### src/rtl/arm7tdmi_pkg.sv
// Shared ARM7TDMI types: coprocessor op codes, sequencer states and CP15
// maintenance register numbers.
package arm7tdmi_pkg;

  typedef enum logic [2:0] {
    CP_CDP = 3'd0,
    CP_MCR = 3'd1,
    CP_MRC = 3'd2,
    CP_LDC = 3'd3,
    CP_STC = 3'd4
  } cp_op_t;

  typedef enum logic [1:0] {
    CPS_IDLE       = 2'd0,
    CPS_ISSUE      = 2'd1,
    CPS_BUSY_WAIT  = 2'd2,
    CPS_MAINT_WAIT = 2'd3
  } cp_seq_state_t;

  localparam logic [3:0] CP15_NUM       = 4'd15;
  localparam logic [3:0] CP15_CRN_CACHE = 4'd7;
  localparam logic [3:0] CP15_CRN_TLB   = 4'd8;

  typedef struct packed {
    cp_op_t      op;
    logic [3:0]  num;
    logic [3:0]  crn;
    logic [3:0]  crm;
    logic [2:0]  op1;
    logic [2:0]  op2;
    logic [3:0]  rd;
    logic [31:0] data;
  } cp_req_t;

  // CP15 c7 (cache) and c8 (TLB) writes must wait for the memory side.
  function automatic logic is_maint(input cp_req_t r);
    return (r.op == CP_MCR) && (r.num == CP15_NUM) &&
           ((r.crn == CP15_CRN_CACHE) || (r.crn == CP15_CRN_TLB));
  endfunction

endpackage

### src/rtl/arm7tdmi_cp_busy_timer.sv
// Busy-wait watchdog: counts BUSY_WAIT cycles and flags the cycle in which
// the limit is reached. Used only when ARM7TDMI_CP_TIMEOUT_EN is defined.
module arm7tdmi_cp_busy_timer #(
  parameter int TIMEOUT_CYCLES = 256
) (
  input  logic clk,
  input  logic rst_n,
  input  logic clear,
  input  logic inc,
  output logic expired
);

  logic [15:0] count;

  always_ff @(posedge clk or negedge rst_n) begin
    if (!rst_n)                         count <= '0;
    else if (clear)                     count <= '0;
    else if (inc && count != 16'hffff)  count <= count + 16'd1;
  end

  // count holds completed BUSY_WAIT cycles, so this is the limit-th one.
  assign expired = inc && (count == 16'(TIMEOUT_CYCLES - 1));

endmodule

### src/rtl/arm7tdmi_cp_sequencer.sv
// Coprocessor instruction sequencer: launch, busy-wait, CP15 maintenance hold,
// MRC writeback. Optional busy-wait timeout under ARM7TDMI_CP_TIMEOUT_EN.
module arm7tdmi_cp_sequencer
  import arm7tdmi_pkg::*;
#(
  parameter int TIMEOUT_CYCLES = 256
) (
  input  logic        clk,
  input  logic        rst_n,
  input  logic        issue_valid,
  output logic        issue_ready,
  input  cp_op_t      issue_op,
  input  logic [3:0]  issue_num,
  input  logic [3:0]  issue_crn,
  input  logic [3:0]  issue_crm,
  input  logic [2:0]  issue_op1,
  input  logic [2:0]  issue_op2,
  input  logic [3:0]  issue_rd,
  input  logic [31:0] issue_data,
  input  logic        pipe_flush,
  input  logic        irq_pending,
  output logic        cp_en,
  output cp_op_t      cp_op,
  output logic [3:0]  cp_num,
  output logic [3:0]  cp_crn,
  output logic [3:0]  cp_crm,
  output logic [2:0]  cp_op1,
  output logic [2:0]  cp_op2,
  output logic [31:0] cp_data_in,
  input  logic        cp_busy,
  input  logic        cp_absent,
  input  logic [31:0] cp_data_out,
  output logic        maint_req,
  input  logic        maint_ack,
  output logic        wb_valid,
  output logic [3:0]  wb_rd,
  output logic [31:0] wb_data,
  output logic        retire,
  output logic        undef_trap,
  output logic        abandon,
  output logic        stall
);

  if (TIMEOUT_CYCLES < 1 || TIMEOUT_CYCLES > 65535) begin : g_bad_timeout
    $error("TIMEOUT_CYCLES must be in 1..65535");
  end

  cp_seq_state_t state_q, state_d;
  cp_req_t       req_q;
  logic          accept, capture, timeout;
  logic          retire_d, undef_d, abandon_d, wb_d;

  assign accept = (state_q == CPS_IDLE) && issue_valid;

`ifdef ARM7TDMI_CP_TIMEOUT_EN
  logic expired;

  arm7tdmi_cp_busy_timer #(.TIMEOUT_CYCLES(TIMEOUT_CYCLES)) u_timer (
    .clk     (clk),
    .rst_n   (rst_n),
    .clear   (accept),
    .inc     (state_q == CPS_BUSY_WAIT),
    .expired (expired)
  );

  assign timeout = expired && cp_busy;
`else
  assign timeout = 1'b0;
`endif

  always_ff @(posedge clk or negedge rst_n) begin
    if (!rst_n) state_q <= CPS_IDLE;
    else        state_q <= state_d;
  end

  always_comb begin
    state_d   = state_q;
    capture   = 1'b0;
    retire_d  = 1'b0;
    undef_d   = 1'b0;
    abandon_d = 1'b0;
    wb_d      = 1'b0;
    case (state_q)
      CPS_IDLE: begin
        if (issue_valid) begin
          capture = 1'b1;
          // No memory path here: LDC/STC trap straight from IDLE.
          if (issue_op == CP_LDC || issue_op == CP_STC) undef_d = 1'b1;
          else                                          state_d = CPS_ISSUE;
        end
      end
      CPS_ISSUE, CPS_BUSY_WAIT: begin
        if (pipe_flush) begin
          state_d = CPS_IDLE;
        end else if (cp_absent || timeout) begin
          undef_d = 1'b1;
          state_d = CPS_IDLE;
        end else if (cp_busy) begin
          if (state_q == CPS_BUSY_WAIT && irq_pending) begin
            abandon_d = 1'b1;
            state_d   = CPS_IDLE;
          end else begin
            state_d = CPS_BUSY_WAIT;
          end
        end else if (req_q.op == CP_MRC) begin
          wb_d     = 1'b1;
          retire_d = 1'b1;
          state_d  = CPS_IDLE;
        end else if (is_maint(req_q)) begin
          state_d = CPS_MAINT_WAIT;
        end else begin
          retire_d = 1'b1;
          state_d  = CPS_IDLE;
        end
      end
      CPS_MAINT_WAIT: begin
        // Flush and IRQ are deliberately ignored: the op is already in flight.
        if (maint_ack) begin
          retire_d = 1'b1;
          state_d  = CPS_IDLE;
        end
      end
      default: state_d = CPS_IDLE;
    endcase
  end

  always_ff @(posedge clk or negedge rst_n) begin
    if (!rst_n) begin
      req_q <= '0;
    end else if (capture) begin
      req_q <= '{op: issue_op, num: issue_num, crn: issue_crn, crm: issue_crm,
                 op1: issue_op1, op2: issue_op2, rd: issue_rd, data: issue_data};
    end
  end

  always_ff @(posedge clk or negedge rst_n) begin
    if (!rst_n) begin
      retire     <= 1'b0;
      undef_trap <= 1'b0;
      abandon    <= 1'b0;
      wb_valid   <= 1'b0;
      wb_rd      <= '0;
      wb_data    <= '0;
    end else begin
      retire     <= retire_d;
      undef_trap <= undef_d;
      abandon    <= abandon_d;
      wb_valid   <= wb_d;
      if (wb_d) begin
        wb_rd   <= req_q.rd;
        wb_data <= cp_data_out;
      end
    end
  end

  assign issue_ready = (state_q == CPS_IDLE);
  assign stall       = (state_q != CPS_IDLE);
  assign cp_en       = (state_q == CPS_ISSUE) || (state_q == CPS_BUSY_WAIT);
  assign maint_req   = (state_q == CPS_MAINT_WAIT);

  assign cp_op      = req_q.op;
  assign cp_num     = req_q.num;
  assign cp_crn     = req_q.crn;
  assign cp_crm     = req_q.crm;
  assign cp_op1     = req_q.op1;
  assign cp_op2     = req_q.op2;
  assign cp_data_in = req_q.data;

endmodule

### config.mk
export PLATFORM = asap7
export DESIGN_NAME = arm7tdmi_cp_sequencer
export DESIGN_NICKNAME = d
export VERILOG_FILES = /design/src/rtl/arm7tdmi_pkg.sv /design/src/rtl/arm7tdmi_cp_busy_timer.sv /design/src/rtl/arm7tdmi_cp_sequencer.sv
export SDC_FILE = /design/constraint.sdc
export NUM_CORES = 1
export LEC_CHECK = 0
export ABC_AREA = 1
export ABC_CLOCK_PERIOD_IN_PS = 200
export BUFFER_PORTS_ARGS = -buffer_cell BUFx2_ASAP7_75t_R
export CELL_PAD_IN_SITES_DETAIL_PLACEMENT = 1
export CELL_PAD_IN_SITES_GLOBAL_PLACEMENT = 2
export CORE_MARGIN = 1
export CORE_UTILIZATION = 33
export CORNER = BC
export CTS_BUF_LIST = BUFx4_ASAP7_75t_R BUFx8_ASAP7_75t_R
export DETAILED_ROUTE_END_ITERATION = 16
export GPL_TIMING_DRIVEN = 0
export PLACE_DENSITY_LB_ADDON = 0.1
export SETUP_SLACK_MARGIN = 2.0
export SYNTH_ARGS = -nofsm -noshare
export SYNTH_HDL_FRONTEND = slang
export SYNTH_HIERARCHICAL = 1
export SYNTH_MINIMUM_KEEP_SIZE = 0
export SYNTH_SLANG_ARGS = --single-unit
export TNS_END_PERCENT = 1
### constraint.sdc
# times in ps, capacitances in fF
create_clock -name clk -period 200 [get_ports clk]
set_clock_uncertainty 5 [all_clocks]
set_input_delay 20 -clock clk [delete_from_list [all_inputs] [get_ports clk]]
set_output_delay 20 -clock clk [all_outputs]
set_load 10 [all_outputs]
# Yosys cells after proc, flatten, opt, wreduce, memory -nomap -nowiden

Cells that the tools add are included.

Bits in registers: 99
Input port bits: 97
Word-level logic and storage cells: 72

Eq/ne operators: 13
Multiplexer cells: 34
Reductions and logical operators: 10

Operators by type and width:

| cell                                          | number |
|---|---|
| two-way mux 1 bit                             | 22 |
| two-way mux 2 bit                             | 9 |
| == test 4 bit, second input constant          | 2 |
| == test 3 x 2 -> 1 bit, second input constant | 2 |
| one-hot mux 2 bit (3 select lines)            | 1 |
| == test 2 bit, second input constant          | 2 |
| == test 4 x 3 -> 1 bit, second input constant | 1 |
| != test 2 bit, second input constant          | 2 |
| one-hot mux 1 bit (2 select lines)            | 2 |
| == test 3 x 1 -> 1 bit, second input constant | 1 |
| == test 3 bit, second input constant          | 1 |
| logical AND 1 bit                             | 3 |
| logical OR 1 bit                              | 3 |
| AND reduction 3 bit                           | 1 |
| == test 2 x 1 -> 1 bit, second input constant | 1 |
| logical NOT 2 bit                             | 1 |
| != test 2 x 1 -> 1 bit, second input constant | 1 |
| nonzero test 2 bit                            | 1 |
| OR reduction 2 bit                            | 1 |

# Logic depth before layout (Yosys ltp)

Gate-level depths: netlist (run 1).

Depth after elaboration: 9
Gate-level depth with buffers: 7
Depth with buffers taken out: 7

# Worst setup path after synthesis (run 1)

Ideal clock, no wire load.

Path type: register to register
Start point: register state_q[0]
End point: register wb_data[16]
Setup time: 15.0 ps
Data arrival time: 185.6 ps
Required time: 180.0 ps
Path slack: -5.6 ps
Stages on the path, launching flop included: 8
Period minus slack after synthesis: 205.6 ps
Cell sequence: DFFASRHQNx1 -> XOR2x2 -> NAND3x2 -> NOR2x2 -> BUFx6f -> BUFx6f -> NAND3x1 -> NAND2x1

Cells in the longest elaborated chain, start to end: 3
Elaborated cells between the ends (all ways): 4
Classes of those cells: eq/ne (2); mux (1); reduce/logical (1)

Ends and longest elaborated chain:

| element                                                 | RTL line                     | RTL |
|---|---|---|
| start: declaration                                      | arm7tdmi_cp_sequencer.sv:48  | `cp_seq_state_t state_q, state_d;` |
| start signal: assignment                                | arm7tdmi_cp_sequencer.sv:73  | `else state_q <= state_d;` |
| == test 2 bit or == test 2 x 1 -> 1 bit (tied branches) | arm7tdmi_cp_sequencer.sv:83  | `case (state_q)` |
| OR reduction 2 bit *                                    | arm7tdmi_cp_sequencer.sv:83  |  |
| two-way mux 1 bit *                                     | arm7tdmi_cp_sequencer.sv:83  |  |
| end signal: assignment                                  | arm7tdmi_cp_sequencer.sv:151 | `wb_data <= cp_data_out;` |
| end: declaration                                        | arm7tdmi_cp_sequencer.sv:37  | `output logic [31:0] wb_data,` |

Every way passes the cells marked *; elsewhere a longest branch is shown, timed or not.
A chain may end at the register's enable or synchronous reset.

# Final worst setup path (run 1)

Start point: register state_q[1]
End point: output port stall

Cells in the longest elaborated chain, start to end: 1

Ends and longest elaborated chain:

| element            | RTL line                     | RTL |
|---|---|---|
| nonzero test 2 bit | arm7tdmi_cp_sequencer.sv:157 | `assign stall = (state_q != CPS_IDLE);` |
| end: declaration   | arm7tdmi_cp_sequencer.sv:41  | `output logic stall` |

No other way between the ends.

==> metrics.md, run 1 <==
| Metric | Value |
|---|---|
| Power per cell area | `40800 nW/um^2` |
| Clock root cell | `BUFx4` |
| Final instance area | `roughly 120 um^2` |
| Hold WS | `about 2.8 ps` |
| Pleak | `59.4 nW` |
| Die X-Extent | `roughly 17 um` |
| Worst skew pair latency | `~50 ps` |
| R2R depth | `7` |
| Clk buf depth | `2` |
| Status | `finished, final reports clean` |
| Synth-to-Final Area Change | `59.6%` |
| Avg Inst Size Synth | `around 0.14 um^2` |
| Max-cap violation count | `0` |
| Reg clk slew, reported paths | `between 20 and 25 ps` |
| # setup viols final | `0` |
| Port buffer count | `193` |
| HP Class | `input pin to flop` |
| Worst-path fanout max | `5` |
| Tightest Pin Transition | `about 60 ps` |
| FF+latch count, synth | `99` |
| Final Hold Vio Count | `0` |
| Overall power | `4.91 mW` |
| Worst setup path startpoint | `state_q[1]` |
| CP Capture Type | `output pin` |
| CTS Buf Count | `9` |
| Gpl congestion | `0.532` |
| Seq/Total Area, Yosys | `0.497` |
| M4 WL | `around 130 um` |
| WP data arrival | `169 ps` |
| Largest area contributor in the netlist | `DFFASRHQNx1` |
| Hpwl dp | `between 1000 and 1500 um` |
| Routed WL per cell | `between 1.5 and 2 um` |
| Post-synthesis cell area | `roughly 75 um^2` |
| RR Endpoint | `wb_data[22]` |
| DRC errors left | `0` |
| Detailed Routing Iterations Pass 1 | `3` |
| Worst R2R Setup Slack | `between 6 and 7 ps` |
| DR vias/cell | `5.36` |
| HP Start | `cp_data_out[29]` |
| Number of library cell types mapped by synthesis | `22` |
| Fin crit period | `a little under 200 ps` |
| Period utilisation layout | `0.969` |
| Number of diodes | `0` |
| Clock sinks | `a little under 100` |
| Post-DRT Antenna Nets | `0` |
| Share of cells above drive strength 1 | `0.507` |
| Pins over their slew limit | `0` |
| Worst EP required | `175 ps` |
| Share of the synthesized area in the top cell type | `0.497` |
| Htree depth | `3` |
| Peak supply drop | `slightly above 10 mV` |
| Max-slew headroom | `0.816` |
| Maximum number of pins on one net before global-route repair | `38` |
| Most frequent cells in the layout | `BUFx2, INVx1, DFFASRHQNx1, TIEHIx1, NOR2x1` |
| Drt total wl | `approximately 2100 um` |
| Critical path class | `flop to output pin` |
| Core Util, Final | `0.538` |
| Worst hold stages | `5` |
| First-pass GRT wire length | `between 3000 and 4000 um` |
| Initial Util | `0.337` |
| Vias in the first global route | `~6700` |
| CP Launch Type | `flop` |
| Mapped Cells | `547` |
| Reg2Reg Launch Point | `state_q[1]` |
| GRT Util Overall | `0.0820` |
| CTS tree | `done` |
| Most common cell after layout, fill and taps aside | `BUFx2` |
| Top cells by area, synth | `DFFASRHQNx1, NAND3x1, NOR2x1` |
| Core area | `between 200 and 250 um^2` |
| Height of the die | `17.1 um` |
| Dpl cell area | `98.4 um^2` |
| DRT M2 WL | `765 um` |
| Die outline area | `between 200 and 300 um^2` |
| Nets | `about 1200` |
| IO Pins | `between 150 and 200` |
| RSZ-0062 raised after global routing | `yes` |
| Via count | `~6600` |
| Row count | `55` |
| Grt total ovfl | `0` |
| Iter 0 DRT Violations | `34` |
| Hold EP | `wb_data[29]` |
| Synth Warn # | `32` |
| Max Clk Rate | `5160 MHz` |
| M3 wire len | `between 1000 and 1500 um` |
flip-flops by register name (all words and copies together) (netlist names):
name,flops
wb_data,32
wb_rd,4
cp_crn,4
cp_num,4
cp_op,3
undef_trap,1
cp_op2,3
wb_valid,1
retire,1
state_q,2
cp_op1,3
cp_crm,4
abandon,1
cp_data_in,32
req_q,4
final cells by class:
type	instances	area, um^2
Fill cell	1744	103
Sequential cell	99	37.5
Timing Repair Buffer	465	34.9
Multi-Input combinational cell	260	27.1
Buffer	80	7.01
Inverter	107	4.74
Tie cell	99	4.33
Tap cell	110	3.21
Clock buffer	11	1.20
Clock inverter	5	0.437
worst max-delay path, cell delays in order, from the launching register on:
cell and delay, ps:
DFFASRHQNx1 57, AND2x2 26, INVx1 12, BUFx3 23
timing repair:
action	in CTS	in global routing
setup endpoints to repair	53	85
setup buffers	4	6
pin swaps	1	16
gates cloned	0	0
hold buffers	195	64
resized for setup	2	9
hold endpoints to repair	134	60
cells by family (layout without fill, tap and decap cells):
family / count (synthesis) / in the layout / share of synthesized area
xor+xnor: 1 / 1 / 0.00212
flops: 99 / 99 / 0.497
other cells: 1 / 99 / 0.000579
simple gates: 158 / 158 / 0.222
buf+inv: 187 / 668 / 0.144
compound gates: 101 / 101 / 0.133
how the worst max path moves through the flow:
stage | end | slack, ps | depth (start not counted)
finish | stall | 6 | 3
global route | stall | -1 | 3
CTS | wb_data[22] | 0.8 | 7
detailed placement | wb_data[12] | -0.07 | 6
global placement | wb_data[19] | -0.3 | 7
floorplan | wb_data[10] | -4 | 7
report_power, final:
part | switching (mW) | internal [mW]
Combinational | 2.06 | 1.06
Clock | 0.272 | 0.159
Sequential | 0.219 | 1.14
stage by stage:
step | TNS (ps) | setup slack, ps | cells
final | 0 | 6.13 | 1236
after global routing | -3.25 | -1.48 | 1236
after CTS | 0 | 0.784 | 1166
after detailed placement | -0.0748 | -0.0748 | 951
after global placement | -0.434 | -0.259 | 948
after floorplan | -116 | -3.82 | 645
Yosys cell counts:
master,n
AND2x2,4
AND3x1,3
AO21x1,59
AO32x1,1
AOI21x1,2
BUFx2,69
BUFx3,7
BUFx4,1
BUFx6f,3
DFFASRHQNx1,99
INVx1,105
INVx2,1
INVx3,1
NAND2x1,50
NAND3x1,36
NAND3x2,1
NOR2x1,62
NOR2x2,1
NOR3x1,1
OAI21x1,39
TIEHIx1,1
XOR2x2,1
metal layers:
layer / part of all wire / track usage
M4: 0.064 / 0.0265
M7: 0 / 0
M3: 0.51 / 0.172
M5: 0.050 / 0.0334
M2: 0.37 / 0.170
M6: 0 / 0
No activity file was read; power rests on OpenSTA's default activity.
==> run 2: changes to the inputs <==
--- a/config.mk
+++ b/config.mk
@@ -7,10 +7,10 @@
 export LEC_CHECK = 0
 export ABC_AREA = 1
-export ABC_CLOCK_PERIOD_IN_PS = 200
+export ABC_CLOCK_PERIOD_IN_PS = 170
 export BUFFER_PORTS_ARGS = -buffer_cell BUFx2_ASAP7_75t_R
 export CELL_PAD_IN_SITES_DETAIL_PLACEMENT = 1
 export CELL_PAD_IN_SITES_GLOBAL_PLACEMENT = 2
 export CORE_MARGIN = 1
-export CORE_UTILIZATION = 33
+export CORE_UTILIZATION = 30
 export CORNER = BC
 export CTS_BUF_LIST = BUFx4_ASAP7_75t_R BUFx8_ASAP7_75t_R
==> constraint.sdc (replaced) <==
# times in ps, capacitances in fF
create_clock -name clk -period 170 [get_ports clk]
set_clock_uncertainty 5 [all_clocks]
set_input_delay 34 -clock clk [delete_from_list [all_inputs] [get_ports clk]]
set_output_delay 34 -clock clk [all_outputs]
set_load 10 [all_outputs]
==> run 2 against run 1 <==
Compared with the run above: via count down 8.1%; combinational power up 40%; non-clock buffer count is 108 lower; count of clock-buffer cells in the layout stayed put; the run now ends with negative setup slack unresolved; largest cell class unchanged; clock power up 12%; final cell count decreased by 8.3%; register-to-register slack got worse by 36 ps; sequential share of layout area decreased by 0.18 points; largest power group unchanged; sequential power increased by 19%.
==> metrics.md, run 2 (synthesis results as in run 1) <==
| Metric | Value |
|---|---|
| Core area | `248 um^2 (+11%)` |
| Port buffer count | `193 (unchanged)` |
| DRC errors left | `0 (unchanged)` |
| Worst setup path startpoint | `state_q[1]` |
| Maximum number of pins on one net before global-route repair | `36 (-5.3%)` |
| GRT Util Overall | `0.0768 (-0.00524)` |
| Status | `finished, violations left` |
| Most common cell after layout, fill and taps aside | `BUFx2` |
| Violated checks | `negative setup slack` |
| Worst hold stages | `4 (-1)` |
| Reg2Reg Launch Point | `state_q[1]` |
| Pins over their slew limit | `0 (unchanged)` |
| Max-slew headroom | `0.788 (-0.0274)` |
| Final Hold Vio Count | `0 (unchanged)` |
| Max-cap violation count | `0 (unchanged)` |
| Via count | `6088 (-8.1%)` |
| DR vias/cell | `5.37 (+0.20%)` |
| Nets | `1110 (-8.9%)` |
| Gpl congestion | `0.530 (-0.43%)` |
| Clk buf depth | `2 (unchanged)` |
| IO Pins | `194 (unchanged)` |
| CTS Buf Count | `9 (unchanged)` |
| Detailed Routing Iterations Pass 1 | `3 (unchanged)` |
| Worst EP required | `131 ps (-44 ps)` |
| Power per cell area | `53500 nW/um^2 (+31%)` |
| Peak supply drop | `18.1 mV (+77%)` |
| Die X-Extent | `17.9 um (+4.3%)` |
| Iter 0 DRT Violations | `85 (+150%)` |
| RSZ-0062 raised after global routing | `yes` |
| Worst-path cell chain | `XOR2x2, BUFx6f` |
| Tightest Pin Transition | `67.8 ps (+8.78 ps)` |
| Fin crit period | `approximately 200 ps` |
| Critical path class | `flop to output pin` |
| Overall power | `6.48 mW (+32%)` |
| Clock root cell | `BUFx4` |
| Height of the die | `17.9 um (+4.3%)` |
| DP Worst Slack | `-30.8 ps (-30.7 ps)` |
| Drt total wl | `1980 um (-3.9%)` |
| Grt total ovfl | `0 (unchanged)` |
| Die outline area | `319 um^2 (+8.8%)` |
| CP Launch Type | `flop` |
| Largest delay share family, worst path | `flip-flops` |
| CP Capture Type | `output pin` |
| Htree depth | `3 (unchanged)` |
| HP Class | `input pin to flop` |
| Row count | `58 (+5.5%)` |
| Worst skew pair latency | `49 ps (about the same)` |
| Hold EP | `wb_data[20]` |
| Initial Util | `0.305 (-0.0327)` |
| CP Buf/Inv Count | `1 (-1)` |
| Slowest stage delay, CP | `55 ps (-2 ps)` |
| Vias in the first global route | `6417 (-3.9%)` |
| # setup viols final | `95 (+95)` |
| CTS tree | `done` |
| Setup WS post-layout | `-30.6 ps (-36.7 ps)` |
| Slowest stage cell, crit path | `DFFASRHQNx1` |
| Reg clk slew, reported paths | `23 ps (about the same)` |
| Pleak | `65.3 nW (+9.9%)` |
| Share of cells above drive strength 1 | `0.492 (-0.0155)` |
| WP data arrival | `162 ps (-7 ps)` |
| Most frequent cells in the layout | `BUFx2, BUFx6f, DFFASRHQNx1, TIEHIx1, BUFx3` |
| Worst R2R Setup Slack | `-30 ps (-36 ps)` |
| Routed WL per cell | `1.75 um (+4.9%)` |
| Number of diodes | `0 (unchanged)` |
| Synth-to-Final Area Change | `60.5%` |
| Post-DRT Antenna Nets | `0 (unchanged)` |
| Period utilisation layout | `1.18` |
| HP Start | `cp_data_out[20]` |
| R2R depth | `7 (unchanged)` |
| Max Clk Rate | `roughly 5000 MHz` |
| Clock sinks | `99 (unchanged)` |
| RR Endpoint | `wb_data[24]` |
| Core Util, Final | `0.489 (-0.0494)` |
| Hpwl dp | `1460 um (+2.5%)` |
| First-pass GRT wire length | `3160 um (about the same)` |
| Worst-path fanout max | `4 (-1)` |
-- run 2: per-stage QoR --
step	setup TNS (ps)	area (um^2)	cells	hold WS (ps)
5_1_grt	-2177	121	1133	0.119
4_1_cts	-1642	118	1115	0.0158
6_report	-1431	121	1133	3.31
3_5_place_dp	-2261	98.6	957	38.9
2_1_floorplan	-1442	80.2	645	12.1
3_3_place_gp	-2181	97.6	954	39.1
-- run 2: worst max path at each step --
stage	to	slack, ps	depth (start not counted)
after floorplan	wb_data[10]	-34	7
after global placement	wb_data[23]	-30	7
after detailed placement	wb_data[27]	-31	7
after CTS	cp_en	-33	2
after global routing	cp_en	-39	2
final	cp_en	-31	2
-- run 2: area by class of cell --
class / instances / area [um^2]
well taps: 116 / 3.38
tie cells: 99 / 4.33
plain buffers: 80 / 8.08
repair buffers: 357 / 33.9
clock buffers: 11 / 1.20
flip-flops and latches: 99 / 37.5
multi-input cells: 260 / 27.1
clock inverters: 4 / 0.321
inverters: 107 / 5.31
fillers: 1737 / 127
-- run 2: worst register-to-register path, stage delays in order, from the launching register on --
cell         delay (ps)
DFFASRHQNx1          55
XOR2x2               38
NAND3x2              13
NOR2x2               15
BUFx6f               19
BUFx12f              19
NAND3x1              13
NAND2x1              11
-- run 2: timing repair --
| action | 4_1_cts | 5_1_grt |
|---|---|---|
| pin swaps | 16 | 3 |
| setup buffers | 2 | 13 |
| endpoints found under the setup margin | 184 | 187 |
| hold buffers | 141 | 5 |
| hold endpoints to repair | 108 | 5 |
| resized for setup | 343 | 64 |
-- run 2: per-layer routing --
metal,vias up,GRT usage,routed length [um]
M4,120,0.0239,126
M5,0,0.0331,118
M7,-,0,0
M3,272,0.165,1020
M2,3265,0.154,720
M1,2431,-,-
M6,0,0,0
-- run 2: power by group --
group / internal (mW) / total, mW / leakage, nW / switching (mW)
Clock: 0.181 / 0.482 / 1.14 / 0.300
Combinational: 1.86 / 4.38 / 53.2 / 2.52
Sequential: 1.34 / 1.62 / 11.0 / 0.283
Total: 3.38 / 6.48 / 65.3 / 3.10
==> run 3: changes to the inputs <==
Settings changed: CORE_MARGIN 1 to unset, SETUP_SLACK_MARGIN 2.0 to 5.0.
==> run 3 against run 2 <==
Compared with the run above: the run still ends with negative setup slack unresolved; via count increased by 0.23%; non-clock buffer count increased by 1; sequential share of layout area decreased by 0.14 points; die area unchanged; critical path depth unchanged; first-iteration DRC count decreased by 20%; count of clock-buffer cells in the layout unchanged; clock power about the same; sequential power about the same; utilization increased by 0.23 points; critical path type unchanged; final cell count about the same; combinational power about the same.
==> metrics.md, run 3 (synthesis results as in run 1) <==
| Metric | Value |
|---|---|
| Core area | `248 um^2 (unchanged)` |
| Row count | `58 (unchanged)` |
| # setup viols final | `95 (unchanged)` |
| RSZ-0062 raised after global routing | `yes` |
| Max-cap violation count | `0 (unchanged)` |
| Final instance area | `122 um^2 (+0.47%)` |
| Worst-path fanout max | `4 (unchanged)` |
| Max Clk Rate | `4990 MHz (about the same)` |
| Dpl cell area | `98.6 um^2 (unchanged)` |
| Die outline area | `319 um^2 (unchanged)` |
| Clk buf depth | `2 (unchanged)` |
| Die X-Extent | `17.9 um (unchanged)` |
| CTS Buf Count | `9 (unchanged)` |
| Violated checks | `negative setup slack` |
| GRT Util Overall | `0.0768 (about the same)` |
| Initial Util | `0.305 (unchanged)` |
| WP data arrival | `161 ps (about the same)` |
| CTS tree | `done` |
| Height of the die | `17.9 um (unchanged)` |
| Most common cell after layout, fill and taps aside | `BUFx2` |
| Fin crit period | `200 ps (-0.106 ps)` |
| Number of diodes | `0 (unchanged)` |
| Gpl congestion | `0.530 (unchanged)` |
| Pleak | `66.0 nW (+1.1%)` |
| Slowest stage delay, CP | `55 ps (about the same)` |
| Via count | `6102 (+0.23%)` |
| Overall power | `6.51 mW (+0.37%)` |
| HP Class | `input pin to flop` |
| Setup WS post-layout | `-30.5 ps (+0.106 ps)` |
| Tightest Pin Transition | `67.6 ps (-0.230 ps)` |
| Synth-to-Final Area Change | `61.3%` |
| DR vias/cell | `5.38 (+0.14%)` |
| Slowest stage cell, crit path | `DFFASRHQNx1` |
| CP Launch Type | `flop` |
| Critical path class | `flop to output pin` |
| Status | `finished, violations left` |
| Share of cells above drive strength 1 | `0.492 (+0.000499)` |
| Power per cell area | `53500 nW/um^2 (-0.10%)` |
| Grt total ovfl | `0 (unchanged)` |
| Maximum number of pins on one net before global-route repair | `36 (unchanged)` |
| Clock sinks | `99 (unchanged)` |
| Htree depth | `3 (unchanged)` |
| Port buffer count | `193 (unchanged)` |
| CP Capture Type | `output pin` |
| First-pass GRT wire length | `3160 um (about the same)` |
| Worst R2R Setup Slack | `-29 ps (about the same)` |
| Vias in the first global route | `6430 (+0.20%)` |
| IO Pins | `194 (unchanged)` |
| Nets | `1111 (+0.090%)` |
| Period utilisation layout | `1.18 (about the same)` |
| Clock root cell | `BUFx4` |
| Peak supply drop | `18.1 mV (about the same)` |
| Routed WL per cell | `1.74 um (-0.34%)` |
| Reg clk slew, reported paths | `20 ps (-2 ps)` |
| Pins over their slew limit | `0 (unchanged)` |
| Detailed Routing Iterations Pass 1 | `3 (unchanged)` |
| Drt total wl | `1980 um (-0.25%)` |
| Iter 0 DRT Violations | `68 (-20%)` |
| DRC errors left | `0 (unchanged)` |
| Most frequent cells in the layout | `BUFx2, BUFx6f, DFFASRHQNx1, TIEHIx1, BUFx3` |
| Worst-path cell chain | `XOR2x2, BUFx6f` |
| Post-DRT Antenna Nets | `0 (unchanged)` |
| Final Hold Vio Count | `0 (unchanged)` |
| DP Worst Slack | `-30.8 ps (unchanged)` |
| Max-slew headroom | `0.789 (about the same)` |
| Setup TNS | `-1430 ps (+1.23 ps)` |
| Worst skew pair latency | `49 ps (about the same)` |
| Hpwl dp | `1460 um (unchanged)` |
| Worst EP required | `131 ps (about the same)` |
==> run 3: worst paths after layout <==
path	to	from	depth (start not counted)
worst min register to register	wb_data[28]	wb_data[28]	3
min in group asynchronous	cp_data_in[25]	rst_n	4
worst min-delay path	cp_data_in[5]	issue_data[5]	3
max in group asynchronous	cp_crn[0]	rst_n	5
worst max register to register	wb_data[24]	state_q[1]	7
worst max-delay path	cp_en	state_q[1]	2
==> run 3: layout make-up <==
class | count | area [um^2]
Buffer | 80 | 8.43
Clock inverter | 4 | 0.321
Multi-Input combinational cell | 260 | 27.1
Tap cell | 116 | 3.38
Timing Repair Buffer | 358 | 34.1
Fill cell | 1735 | 126
Tie cell | 99 | 4.33
Sequential cell | 99 | 37.5
Clock buffer | 11 | 1.20
Inverter | 107 | 5.31
==> run 3: routing by layer <==
layer,track usage,share of wire,vias up,wire (um)
M7,0,0,-,0
M6,0,0,0,0
M5,0.0331,0.059,0,117
M4,0.0251,0.068,120,134
M3,0.165,0.51,284,1010
M2,0.152,0.36,3265,718
M1,-,-,2433,-
==> run 3: critical path: cells and delay by family (launching register included) <==
kind                   cells  cell delay, ps
flip-flops                 1              55
buffers and inverters      1              19
XOR/XNOR                   1              37
==> run 3: power breakdown <==
part	switching, mW	internal, mW	total, mW
Clock	0.301	0.181	0.483
Combinational	2.52	1.88	4.40
Sequential	0.282	1.34	1.62
==> run 3: what timing repair did <==
item	in CTS	in global routing
pin swaps	16	11
endpoints found under the hold margin	108	6
resized for setup	375	40
hold buffers	141	6
setup endpoints to repair	193	189
setup buffers	2	13
==> run 3: stage by stage <==
| stage | cells | utilization | hold slack [ps] |
|---|---|---|---|
| 2_1_floorplan | 645 | - | 12.1 |
| 3_3_place_gp | 954 | 0.394 | 39.1 |
| 3_5_place_dp | 957 | 0.398 | 38.9 |
| 4_1_cts | 1115 | 0.479 | 0.0158 |
| 5_1_grt | 1134 | 0.491 | 0.130 |
| 6_report | 1134 | 0.491 | 3.32 |
